===== src/rtl/inst_fetch_unit_pkg.sv =====
// Shared CPU constants, opcode map and the fetch buffer entry layout.
// Every pipeline stage imports this package.
package inst_fetch_unit_pkg;

   localparam int unsigned XLEN       = 32;
   localparam int unsigned INST_BYTES = 4;

   localparam logic [XLEN-1:0] RESET_PC_DEFAULT = 32'h0000_0000;
   localparam logic [XLEN-1:0] NOP              = 32'h0000_0013;

   localparam logic [6:0] OP_R       = 7'b0110011;
   localparam logic [6:0] OP_I       = 7'b0010011;
   localparam logic [6:0] OP_L       = 7'b0000011;
   localparam logic [6:0] OP_S       = 7'b0100011;
   localparam logic [6:0] OP_B       = 7'b1100011;
   localparam logic [6:0] OP_J       = 7'b1101111;
   localparam logic [6:0] OP_I_JALR  = 7'b1100111;
   localparam logic [6:0] OP_U_LUI   = 7'b0110111;
   localparam logic [6:0] OP_U_AUIPC = 7'b0010111;
   localparam logic [6:0] OP_I_SYS   = 7'b1110011;

   typedef struct packed {
      logic [XLEN-1:0] pc;
      logic [XLEN-1:0] inst;
   } fetch_entry_t;

   localparam int unsigned ENTRY_W = $bits(fetch_entry_t);

   // Sequential instruction address; wraps modulo 2^XLEN.
   function automatic logic [XLEN-1:0] next_pc(input logic [XLEN-1:0] pc);
      return pc + XLEN'(INST_BYTES);
   endfunction

endpackage


===== src/rtl/inst_fetch_unit_if.sv =====
// Instruction memory request/response bus between fetch (master) and imem (slave).
interface inst_fetch_unit_if;
   import inst_fetch_unit_pkg::*;

   logic            imem_req_valid;
   logic            imem_req_ready;
   logic [XLEN-1:0] imem_addr;
   logic            imem_rsp_valid;
   logic [XLEN-1:0] imem_rsp_data;

   modport master (
      output imem_req_valid, imem_addr,
      input  imem_req_ready, imem_rsp_valid, imem_rsp_data
   );

   modport slave (
      input  imem_req_valid, imem_addr,
      output imem_req_ready, imem_rsp_valid, imem_rsp_data
   );

endinterface


===== src/rtl/inst_fetch_unit_fetch_fifo.sv =====
// Synchronous FIFO holding fetched {pc, inst} entries; flush beats push and pop.
module inst_fetch_unit_fetch_fifo #(
   parameter int unsigned DEPTH = 2,
   parameter int unsigned WIDTH = 64
) (
   input  logic                   clk,
   input  logic                   rst_n,
   input  logic                   flush,
   input  logic                   push,
   input  logic [WIDTH-1:0]       push_data,
   input  logic                   pop,
   output logic [WIDTH-1:0]       head_c,
   output logic [$clog2(DEPTH):0] count,
   output logic                   full_c,
   output logic                   empty_c
);
   localparam int unsigned AW = $clog2(DEPTH);
   localparam int unsigned CW = AW + 1;

   logic [WIDTH-1:0] mem_q [DEPTH];
   logic [WIDTH-1:0] mem_d [DEPTH];
   logic [AW-1:0]    wr_ptr_q, wr_ptr_d;
   logic [AW-1:0]    rd_ptr_q, rd_ptr_d;
   logic [CW-1:0]    count_q, count_d;
   logic             do_push, do_pop;

   assign count   = count_q;
   assign full_c  = (count_q == CW'(DEPTH));
   assign empty_c = (count_q == '0);
   assign head_c  = mem_q[rd_ptr_q];

   // Pointer and occupancy update
   always_comb begin
      mem_d    = mem_q;
      wr_ptr_d = wr_ptr_q;
      rd_ptr_d = rd_ptr_q;
      count_d  = count_q;
      do_push  = push && !flush;
      do_pop   = pop && !empty_c && !flush;
      if (flush) begin
         wr_ptr_d = '0;
         rd_ptr_d = '0;
         count_d  = '0;
      end else begin
         if (do_push) begin
            mem_d[wr_ptr_q] = push_data;
            wr_ptr_d        = wr_ptr_q + AW'(1);
         end
         if (do_pop) begin
            rd_ptr_d = rd_ptr_q + AW'(1);
         end
         count_d = count_q + CW'(do_push) - CW'(do_pop);
      end
   end

   always_ff @(posedge clk) begin
      if (!rst_n) begin
         mem_q    <= '{default: '0};
         wr_ptr_q <= '0;
         rd_ptr_q <= '0;
         count_q  <= '0;
      end else begin
         mem_q    <= mem_d;
         wr_ptr_q <= wr_ptr_d;
         rd_ptr_q <= rd_ptr_d;
         count_q  <= count_d;
      end
   end

endmodule


===== src/rtl/inst_fetch_unit.sv =====
// Instruction fetch stage: credit-limited imem requests, in-order response buffering
// with PC tagging, and redirect handling that squashes wrong-path responses.
module inst_fetch_unit
   import inst_fetch_unit_pkg::*;
#(
   parameter logic [XLEN-1:0] RESET_PC   = RESET_PC_DEFAULT,
   parameter int unsigned     FIFO_DEPTH = 2
) (
   input  logic               clk,
   input  logic               rst_n,
   input  logic               redirect_valid,
   input  logic [XLEN-1:0]    redirect_pc,
   inst_fetch_unit_if.master  imem,
   output logic               inst_valid,
   input  logic               inst_ready,
   output logic [XLEN-1:0]    inst,
   output logic [XLEN-1:0]    inst_pc
);
   localparam int unsigned CNT_W = $clog2(FIFO_DEPTH) + 1;
   localparam int unsigned SUM_W = CNT_W + 1;

   logic [XLEN-1:0]  fetch_pc_q, fetch_pc_d;
   logic [XLEN-1:0]  rsp_pc_q, rsp_pc_d;
   logic [CNT_W-1:0] outstanding_q, outstanding_d;
   logic [CNT_W-1:0] drop_cnt_q, drop_cnt_d;
   logic [CNT_W-1:0] fifo_count;
   logic [XLEN-1:0]  redirect_pc_aligned;
   logic             fifo_push, fifo_pop, fifo_full, fifo_empty;
   logic             req_fire, rsp_fire, credit_ok;
   fetch_entry_t     push_entry, head_entry;

   // Registered counts only: every in-flight word must already have a FIFO slot.
   assign credit_ok = (SUM_W'(outstanding_q) + SUM_W'(fifo_count)) < SUM_W'(FIFO_DEPTH);

   assign imem.imem_req_valid = rst_n && !redirect_valid && credit_ok;
   assign imem.imem_addr      = fetch_pc_q;

   assign req_fire            = imem.imem_req_valid && imem.imem_req_ready;
   assign rsp_fire            = imem.imem_rsp_valid;
   assign redirect_pc_aligned = redirect_pc & ~XLEN'(INST_BYTES - 1);
   assign push_entry          = '{pc: rsp_pc_q, inst: imem.imem_rsp_data};
   assign fifo_pop            = inst_valid && inst_ready;

   assign inst_valid = !fifo_empty;
   assign inst       = head_entry.inst;
   assign inst_pc    = head_entry.pc;

   always_comb begin
      fetch_pc_d    = fetch_pc_q;
      rsp_pc_d      = rsp_pc_q;
      outstanding_d = outstanding_q;
      drop_cnt_d    = drop_cnt_q;
      fifo_push     = 1'b0;
      if (redirect_valid) begin
         // Everything still in flight after this cycle belongs to the old path.
         fetch_pc_d    = redirect_pc_aligned;
         rsp_pc_d      = redirect_pc_aligned;
         outstanding_d = outstanding_q - CNT_W'(rsp_fire);
         drop_cnt_d    = outstanding_q - CNT_W'(rsp_fire);
      end else begin
         if (req_fire) begin
            fetch_pc_d = next_pc(fetch_pc_q);
         end
         outstanding_d = outstanding_q + CNT_W'(req_fire) - CNT_W'(rsp_fire);
         if (rsp_fire) begin
            if (drop_cnt_q != '0) begin
               drop_cnt_d = drop_cnt_q - CNT_W'(1);
            end else begin
               fifo_push = 1'b1;
               rsp_pc_d  = next_pc(rsp_pc_q);
            end
         end
      end
   end

   always_ff @(posedge clk) begin
      if (!rst_n) begin
         fetch_pc_q    <= RESET_PC;
         rsp_pc_q      <= RESET_PC;
         outstanding_q <= '0;
         drop_cnt_q    <= '0;
      end else begin
         fetch_pc_q    <= fetch_pc_d;
         rsp_pc_q      <= rsp_pc_d;
         outstanding_q <= outstanding_d;
         drop_cnt_q    <= drop_cnt_d;
      end
   end

   inst_fetch_unit_fetch_fifo #(
      .DEPTH (FIFO_DEPTH),
      .WIDTH (ENTRY_W)
   ) u_fifo (
      .clk       (clk),
      .rst_n     (rst_n),
      .flush     (redirect_valid),
      .push      (fifo_push),
      .push_data (push_entry),
      .pop       (fifo_pop),
      .head_c    (head_entry),
      .count     (fifo_count),
      .full_c    (fifo_full),
      .empty_c   (fifo_empty)
   );

   a_no_overflow: assert property (@(posedge clk) disable iff (!rst_n) !(fifo_push && fifo_full));

endmodule


===== src/flat_wrapper.sv =====
// flat-port wrapper written by rule: the top's interface ports become plain ports
module inst_fetch_unit_flat import inst_fetch_unit_pkg::*;
#(
   parameter logic [XLEN-1:0] RESET_PC   = RESET_PC_DEFAULT,
   parameter int unsigned     FIFO_DEPTH = 2
)
  (clk, rst_n, redirect_valid, redirect_pc, inst_valid, inst_ready, inst, inst_pc, imem_imem_req_valid, imem_imem_addr, imem_imem_req_ready, imem_imem_rsp_valid, imem_imem_rsp_data);
  inst_fetch_unit_if imem_i ();
  input  logic clk;
  input  logic rst_n;
  input  logic redirect_valid;
  input  logic [XLEN-1:0] redirect_pc;
  output logic inst_valid;
  input  logic inst_ready;
  output logic [XLEN-1:0] inst;
  output logic [XLEN-1:0] inst_pc;
  output wire logic [$bits(imem_i.imem_req_valid)-1:0] imem_imem_req_valid;
  output wire logic [$bits(imem_i.imem_addr)-1:0] imem_imem_addr;
  input wire logic [$bits(imem_i.imem_req_ready)-1:0] imem_imem_req_ready;
  input wire logic [$bits(imem_i.imem_rsp_valid)-1:0] imem_imem_rsp_valid;
  input wire logic [$bits(imem_i.imem_rsp_data)-1:0] imem_imem_rsp_data;
  assign imem_imem_req_valid = imem_i.imem_req_valid;
  assign imem_imem_addr = imem_i.imem_addr;
  assign imem_i.imem_req_ready = imem_imem_req_ready;
  assign imem_i.imem_rsp_valid = imem_imem_rsp_valid;
  assign imem_i.imem_rsp_data = imem_imem_rsp_data;
  inst_fetch_unit #(.RESET_PC(RESET_PC), .FIFO_DEPTH(FIFO_DEPTH)) u_core (.clk(clk), .rst_n(rst_n), .redirect_valid(redirect_valid), .redirect_pc(redirect_pc), .imem(imem_i), .inst_valid(inst_valid), .inst_ready(inst_ready), .inst(inst), .inst_pc(inst_pc));
endmodule

===== config.mk =====
export PLATFORM = asap7
export DESIGN_NAME = inst_fetch_unit_flat
export DESIGN_NICKNAME = d
export VERILOG_FILES = /design/src/rtl/inst_fetch_unit_pkg.sv /design/src/rtl/inst_fetch_unit_if.sv /design/src/rtl/inst_fetch_unit_fetch_fifo.sv /design/src/rtl/inst_fetch_unit.sv /design/src/flat_wrapper.sv
export SDC_FILE = /design/constraint.sdc
export NUM_CORES = 1
export LEC_CHECK = 0
export BUFFER_PORTS_ARGS = -buffer_cell BUFx2_ASAP7_75t_R
export CAP_MARGIN = 15
export CORE_AREA = 1 1 15.6 21.6
export CORNER = TC
export DETAILED_ROUTE_END_ITERATION = 10
export DIE_AREA = 0 0 16.6 22.6
export PLACE_DENSITY = 0.76
export SYNTH_ARGS = -nofsm -noshare
export SYNTH_HDL_FRONTEND = slang
export SYNTH_HIERARCHICAL = 1
export SYNTH_MINIMUM_KEEP_SIZE = 0
export SYNTH_SLANG_ARGS = --single-unit

===== constraint.sdc =====
# times in ps, capacitances in fF
create_clock -name clk -period 300 [get_ports clk]
set_input_delay 15 -clock clk [delete_from_list [all_inputs] [get_ports clk]]
set_output_delay 15 -clock clk [all_outputs]
set_load 10 [all_outputs]

; ---- Word level (Yosys, flattened, before mapping)
; Cells that the tools add are included.
[op_classes]
muxes = 18
n_bitwise = 5
reduce_logical = 20
order_cmp = 4
n_eq_ne = 1
add_sub_neg = 11
[ops]
columns = cell, n
row1 = $mux 64, 4
row2 = $mux 32, 5
row3 = $bwmux 128, 1
row4 = $add 32x3->32 const B, 2
row5 = $demux 64 s1, 1
row6 = $logic_and 1x1->1, 8
row7 = $mux 2, 4
row8 = $reduce_and 2->1, 4
row9 = $reduce_bool 2->1, 4
row10 = $sub 2x1->2, 3
row11 = $add 2x1->2, 2
row12 = $ge 2x2->1 const B, 2
row13 = $not 1->2, 2
row14 = $add 2x2->3, 1
row15 = $lt 3x2->1 const B, 1
row16 = $mux 1, 3
row17 = $not 1->1, 3
row18 = $add 1x1->1 const B, 2
row19 = $logic_not 1->1, 2
row20 = $logic_not 2->1, 1
row21 = $lt 2x1->1 const B, 1
row22 = $ne 2x2->1 const B, 1
row23 = $reduce_or 2->1, 1
row24 = $sub 2x1->2 const B, 1
[totals]
register_bits = 200

; ---- Longest topological paths before layout
; Gate-level depths: netlist of the first run.
[logic_depth]
word_depth = 7
ltp_mapped = 9
ltp_nobuf = 7

; ---- Hierarchy
; The synthesis of the first run kept the hierarchy.
[modules_own_cells]
columns = mod, area_per_inst_um2, n_inst, cells_per_inst
row1 = inst_fetch_unit_fetch_fifo, 87.203, 1, 661
row2 = inst_fetch_unit, 61.936, 1, 532

; ---- Worst setup path after synthesis of the first run
; OpenSTA, ideal clock, no wires.
[synth_path]
kind = reg-to-reg
startpoint = register u_core.drop_cnt_q[0]
endpoint = register u_core/u_fifo/mem_q[117] (netlist name)
t_arrival_ps = 283.5
setup_time_ps = 20.1
stages_incl_launch_ff = 9
setup_slack_ps = -3.7
period_less_slack_ps = 303.7
cell_sequence = DFFHQNx1 > AND3x1 > AND2x2 > INVx3 > OR3x1 > BUFx6f > BUFx6f > NAND2x1 > OA211x2
[synth_between]
elab_chain_len = 6
[synth_lines]
columns = item, line_no
row1 = "start, declared", inst_fetch_unit.sv:25  ; logic [CNT_W-1:0] drop_cnt_q, drop_cnt_d;
row2 = "start signal, assigned", inst_fetch_unit.sv:86  ; drop_cnt_q <= drop_cnt_d;
row3 = $reduce_bool 2->1, inst_fetch_unit.sv:66  ; if (drop_cnt_q != '0) begin
row4 = $mux 1, inst_fetch_unit.sv:66
row5 = $mux 1, inst_fetch_unit.sv:65  ; if (rsp_fire) begin
row6 = $mux 1, inst_fetch_unit.sv:54  ; if (redirect_valid) begin
row7 = via u_core.fifo_push, inst_fetch_unit.sv:28  ; logic fifo_push, fifo_pop, fifo_full, fifo_empty;
row8 = $logic_and 1x1->1, inst_fetch_unit_fetch_fifo.sv:38  ; do_push = push && !flush;
row9 = $reduce_and 2->1 (no line), --
row10 = "end signal, assigned", inst_fetch_unit_fetch_fifo.sv:63  ; mem_q <= mem_d;
row11 = "end, declared", inst_fetch_unit_fetch_fifo.sv:20  ; logic [WIDTH-1:0] mem_q [DEPTH];
; The timed path passes the listed nets, and every way through them passes these cells.
; A chain may end at the register's enable or synchronous reset.

; ---- Worst setup path in the final report of the first run
[layout_path]
startpoint = register u_core.u_fifo.rd_ptr_q
endpoint = output port inst[8]
[layout_between]
elab_chain_len = 4
[layout_lines]
columns = item, line_no
row1 = "start, declared", inst_fetch_unit_fetch_fifo.sv:23  ; logic [AW-1:0] rd_ptr_q, rd_ptr_d;
row2 = "start signal, assigned", inst_fetch_unit_fetch_fifo.sv:65  ; rd_ptr_q <= rd_ptr_d;
row3 = $not 1->2 (implied by the code), inst_fetch_unit_fetch_fifo.sv:30  ; assign head_c = mem_q[rd_ptr_q];
row4 = $mux 64 (implied by the code) (3 in a row), inst_fetch_unit_fetch_fifo.sv:30
row5 = "end, declared", flat_wrapper.sv:15  ; output logic [XLEN-1:0] inst;
; Every way passes these cells. The select of a mux whose other input is x is not followed.

==> results of run 1 <==
[sequential cells by signal, summed over array words and instances (netlist names)]
name,flops
u_core/outstanding_q,2
u_core/imem.imem_addr,30
u_core/u_fifo/mem_q,128
u_core/u_fifo/rd_ptr_q,1
u_core/drop_cnt_q,2
u_core/u_fifo/wr_ptr_q,1
u_core/rsp_pc_q,30
u_core/u_fifo/count,2
[what timing repair did]
| action | CTS | global route |
|---|---|---|
| hold buffers | 202 | 19 |
| pin swaps | 26 | 11 |
| setup buffers | 4 | 6 |
| endpoints found under the setup margin | 65 | 88 |
| cloned | 8 | 2 |
| endpoints found under the hold margin | 132 | 24 |
| resized for setup | 241 | 12 |
[per-layer routing]
layer	part of all wire (%)	global-route usage [%]	wire length [microns]	vias to the layer above
M2	37	24.23	1320	6665
M4	9.0	3.105	325	87
M3	52	24.92	1868	758
M7	0	0	0	-
M6	0	0	0	0
M1	-	-	-	4897
M5	2.7	2.970	96	0
[layout by cell type (no fill, tap or decap), types with 12 or more instances in the layout]
cell      instances
BUFx2           318
DFFHQNx1        195
NAND2x1         179
INVx1           146
OA211x2         133
OA21x2          105
BUFx6f           76
BUFx3            52
OR3x1            42
AND3x1           36
OR4x1            29
NAND2x2          28
AO21x1           27
AND2x2           26
AO32x1           23
BUFx10           21
AO22x1           21
OR2x2            18
NOR2x1           14
XNOR2x2          12
[layout make-up]
cell class | count | area, sq um | share of cell area (%)
clock buffer | 23 | 4.972 | 2.529
clock inverter | 9 | 1.137 | 0.5784
inverter | 149 | 6.576 | 3.344
multi-input combinational | 757 | 79.18 | 40.27
sequential | 196 | 57.18 | 29.08
tap | 152 | 4.432 | 2.254
tie | 6 | 0.2624 | 0.1335
timing repair buffer | 462 | 42.87 | 21.80
[through the flow]
step	cell area (sq um)	total power, uW	std cells	TNS, ps	util, %
after global placement	163.7	1199	1482	0	54.91
final	196.6	1927	1754	-290.3	65.96
after CTS	194.0	1922	1728	-286.1	65.10
after floorplan	149.3	1131	1197	0	-
after global routing	196.6	1969	1754	-1062	65.96
after detailed placement	163.7	1201	1482	0	54.91
[path summary, 6_finish.rpt]
kind	start	endpoint	slack (ps)	cells past startpoint
hold / removal	redirect_valid	u_core/u_fifo/wr_ptr_q	6	5
hold reg to reg	u_core/imem.imem_addr[27]	u_core/imem.imem_addr[27]	81	2
setup reg to reg	u_core/drop_cnt_q[1]	u_core/u_fifo/mem_q[89]	4	8
setup / recovery	u_core/u_fifo/rd_ptr_q	inst[8]	-12	5
[tightest hold or removal path: stages]
cell	delay [ps]
BUFx2	14
BUFx2	24
BUFx2	24
INVx1	12
AND3x1	17
[power groups by stage]
stage	clock network, uW	registers [uW]	logic [uW]
2_1_floorplan	0	873	257
3_3_place_gp	0	872	327
3_5_place_dp	0	872	329
4_1_cts	673	847	402
5_1_grt	696	847	426
6_report	669	847	411
==> results.toml, run 1 <==
[routing]
drt_first_pass_iters = 4
drt_iter0_markers = 195
drc = 0
wl_per_cell_microns = 2.058
ant_nets = 0
vias = 12410
routed_via_density = 7.074
routed_wl_microns = 3610

[synth]
ys_warn_count = 34
syn_inst = 1192
netlist_area_sq_um = 149.1
syn_avg_cell_area_sq_um = 0.1250

[global_routing]
grt_usage_pct = 11.43
gr-total-overflow = 0
grt_pass1_vias = 11670
grt_max_degree = 133
grt_pass1_wl_microns = 5636

[timing]
worst_hold_slack_ps = 5.543
final.setup.worst_slack_ps = -11.58
relSlewSlack_pct = 46.25
hold_violations = 0
finalSetupViolCount = 56
fmax_mhz = 3209
tightest_slew_ps = 172.0
min_period_over_period_pct = 103.9
fin_crit_ps = 311.6
finClkSkew_ps = 7.524
drv_slew = 0
rsz0062_at_grt = "true"

[floorplan]
dieArea_sq_um = 375.2
dieWidth_microns = 16.60
coreArea_sq_um = 298.1
ios = 168
die_h_microns = 22.60
start_util_pct = 50.00
num_rows = 76

[pwr]
power_frac_comb_pct = 21.3
clkPwrFrac_pct = 34.7
seqPwrFrac_pct = 43.9
leakagePower_uw = 0.2097
intPower_uw = 1376
p_per_area_mw_per_mm2 = 9801
peakVddDrop_uv = 4729
power.switching_uw = 550.3
switching_share_pct = 28.56

[finish]
nFillCells = 1395
area_growth_pct = 31.91
layout.nets = 1659
insertedDiodeCount = 0
drive_gt1_share_pct = 51.87

[cts]
clk_pin_slew_ps = 18
cts_buffers = 17
cts-root-buf = "BUFx4"
cts_tree = "done"
clkSinkCount = 196
h-tree-depth = 4
clockBufferDepth = 2
clk_latency_ps = 89

[run_status]
violations = "setup timing"
status = "finished with violations"

[placed_design]
io_buffers = 163
post-place-ws_ps = 8.316
dp_hpwl_microns = 2170
globalplace.congestion = 0.5528

[critical_path]
end_kind = "output port"
crit_fanout = 7
crit_path_cell_trace = "BUFx6f -> BUFx24 -> NAND2x2 -> OA21x2 -> BUFx6f"
cp_common_cell = "BUFx6f"
startpoint_type = "flip-flop"
cp.arrival_ps = 297
critPathSlowestCell = "DFFHQNx3"
cp_slowest_stage_delay_ps = 77
critPathTopFamily = "buffers and inverters"
critPathBufInv = 3
criticalPathCategory = "flip-flop to output port"
cp.required_ps = 285

[min_path]
holdCritPathClass = "input port to flip-flop"

[run]
drv_cap = 0
Power figures use the tool's default switching activity.
==> run 2: changes to the inputs <==
- PLACE_DENSITY: 0.76 -> 0.85
==> results.toml, run 2 (synthesis gave the netlist of run 1 again) <==
[cts]
cts_tree = "done"
cts-root-buf = "BUFx4"
clk_pin_slew_ps = 18
clk_latency_ps = 89
cts_buffers = 17
h-tree-depth = 4
clkSinkCount = 196
clockBufferDepth = 2

[floorplan]
coreArea_sq_um = 298.1
num_rows = 76
ios = 168
die_h_microns = 22.60
start_util_pct = 50.00
dieArea_sq_um = 375.2
dieWidth_microns = 16.60

[timing]
fmax_mhz = 3292
finClkSkew_ps = 6.805
fin_crit_ps = 303.8
drv_slew = 0
tightest_slew_ps = 148.6
hold_violations = 0
finalSetupViolCount = 19
final.setup.worst_slack_ps = -3.792
min_period_over_period_pct = 101.3
relSlewSlack_pct = 53.58
rsz0062_at_grt = "true"

[placed_design]
dp_hpwl_microns = 2242
io_buffers = 163
post-place-ws_ps = 10.60
globalplace.congestion = 0.5524

[routing]
routed_wl_microns = 3731
wl_per_cell_microns = 2.108
routed_via_density = 7.222
vias = 12780
drt_iter0_markers = 241
ant_nets = 0
drc = 0
drt_first_pass_iters = 4

[pwr]
power.switching_uw = 557.2
leakagePower_uw = 0.2108
seqPwrFrac_pct = 43.2
power_frac_comb_pct = 21.2
p_per_area_mw_per_mm2 = 9914
clkPwrFrac_pct = 35.6
intPower_uw = 1403
switching_share_pct = 28.43
peakVddDrop_uv = 3760

[critical_path]
crit_fanout = 15
r2r_end = "u_core/imem.imem_addr[31]"
cp.arrival_ps = 289
cp_slowest_stage_delay_ps = 77
reg2regPathDepth = 5
end_kind = "output port"
startpoint_type = "flip-flop"
critPathSlowestCell = "DFFHQNx3"
rr_startpoint = "u_core/imem.imem_addr[13]"
criticalPathCategory = "flip-flop to output port"
crit_path_cell_trace = "BUFx12f -> BUFx16f -> NAND2x1 -> OA21x2 -> BUFx6f"
cp.required_ps = 285
r2r_setup_slack_ps = 5

[run]
drv_cap = 0

[finish]
largest_register_ff_count = 128
regMostFlops = "u_core/u_fifo/mem_q"
layout.nets = 1675
insertedDiodeCount = 0
final_common_cell = "BUFx2"
layout_common_cells = "324 x BUFx2, 195 x DFFHQNx1, 189 x NAND2x1, 146 x INVx1, 133 x OA211x2"
drive_gt1_share_pct = 51.61
final_util_pct = 66.33
area_growth_pct = 32.65

[global_routing]
grt_usage_pct = 11.67
grt_pass1_wl_microns = 5802
grt_max_degree = 86
grt_pass1_vias = 11740
gr-total-overflow = 0

[run_status]
violations = "setup timing"
status = "finished with violations"

[min_path]
hp-start = "redirect_valid"
holdPathEnd = "u_core/u_fifo/wr_ptr_q"
holdCritPathClass = "input port to flip-flop"
min_path_cells = 5
-- run 2: cell types whose count changed in the layout (fill, tap and decap cells not counted), sizes merged --
cell	change
BUF	+18
INV	-3
CKINVDC	+1
-- run 2: worst max path at each step --
stage | start | end | slack, ps
finish | u_core/u_fifo/rd_ptr_q | inst[25] | -4
global route | u_core/u_fifo/rd_ptr_q | inst[1] | -15
CTS | u_core/u_fifo/rd_ptr_q | inst_pc[23] | -2
detailed placement | u_core/imem.imem_addr[17] | u_core/imem.imem_addr[31] | 11
global placement | u_core/imem.imem_addr[17] | u_core/imem.imem_addr[31] | 11
floorplan | u_core/drop_cnt_q[0] | u_core/u_fifo/mem_q[117] | 3
-- run 2: critical path: cells and delay by family (launching register included) --
family | cells | cell delay [ps]
flip-flops | 1 | 77
buffers and inverters | 3 | 75
AO/OA/AOI/OAI | 1 | 25
AND/OR/NAND/NOR | 1 | 17
-- run 2: stage by stage --
stage                     hold slack (ps)  total power, uW  instances  TNS, ps  instance area [sq um]
after global placement              43.55             1198       1488        0                  164.3
after CTS                          0.3620             1937       1733   -26.91                  191.2
after global routing              -0.2623             1999       1770   -710.1                  197.7
final                               2.978             1960       1770   -30.57                  197.7
after detailed placement            43.38             1201       1488        0                  164.3
after floorplan                     22.30             1131       1197        0                  149.3
-- run 2: metal layers --
metal  GRT usage, %  vias up  routed length (microns)  part of all wire [%]
M1                -     4928                        -                     -
M2            24.60     6812                     1266                    34
M3            25.38      928                     1948                    52
M4            3.435      115                      406                    11
M5            3.013        0                      110                   2.9
M6                0        0                        0                     0
M7                0        -                        0                     0
-- run 2: what timing repair did --
action | CTS | global route
gates resized for setup | 175 | 75
pin swaps | 0 | 19
endpoints found under the setup margin | 65 | 85
endpoints found under the hold margin | 132 | 21
hold buffers | 204 | 19
setup buffers | 4 | 15
cloned | 5 | 4
-- run 2: power by group through the flow --
stage | clock network (uW) | logic (uW) | registers [uW]
2_1_floorplan | 0 | 257 | 873
5_1_grt | 723 | 429 | 847
6_report | 698 | 415 | 847
4_1_cts | 700 | 392 | 846
3_3_place_gp | 0 | 325 | 872
3_5_place_dp | 0 | 328 | 873
-- run 2: cell type report --
class | count | area [sq um]
Clock buffer | 25 | 5.351
Sequential cell | 196 | 57.18
Fill cell | 1277 | 100.4
Tie cell | 6 | 0.2624
Tap cell | 152 | 4.432
Timing Repair Buffer | 478 | 43.96
Clock inverter | 7 | 1.254
Inverter | 149 | 6.576
Multi-Input combinational cell | 757 | 78.70
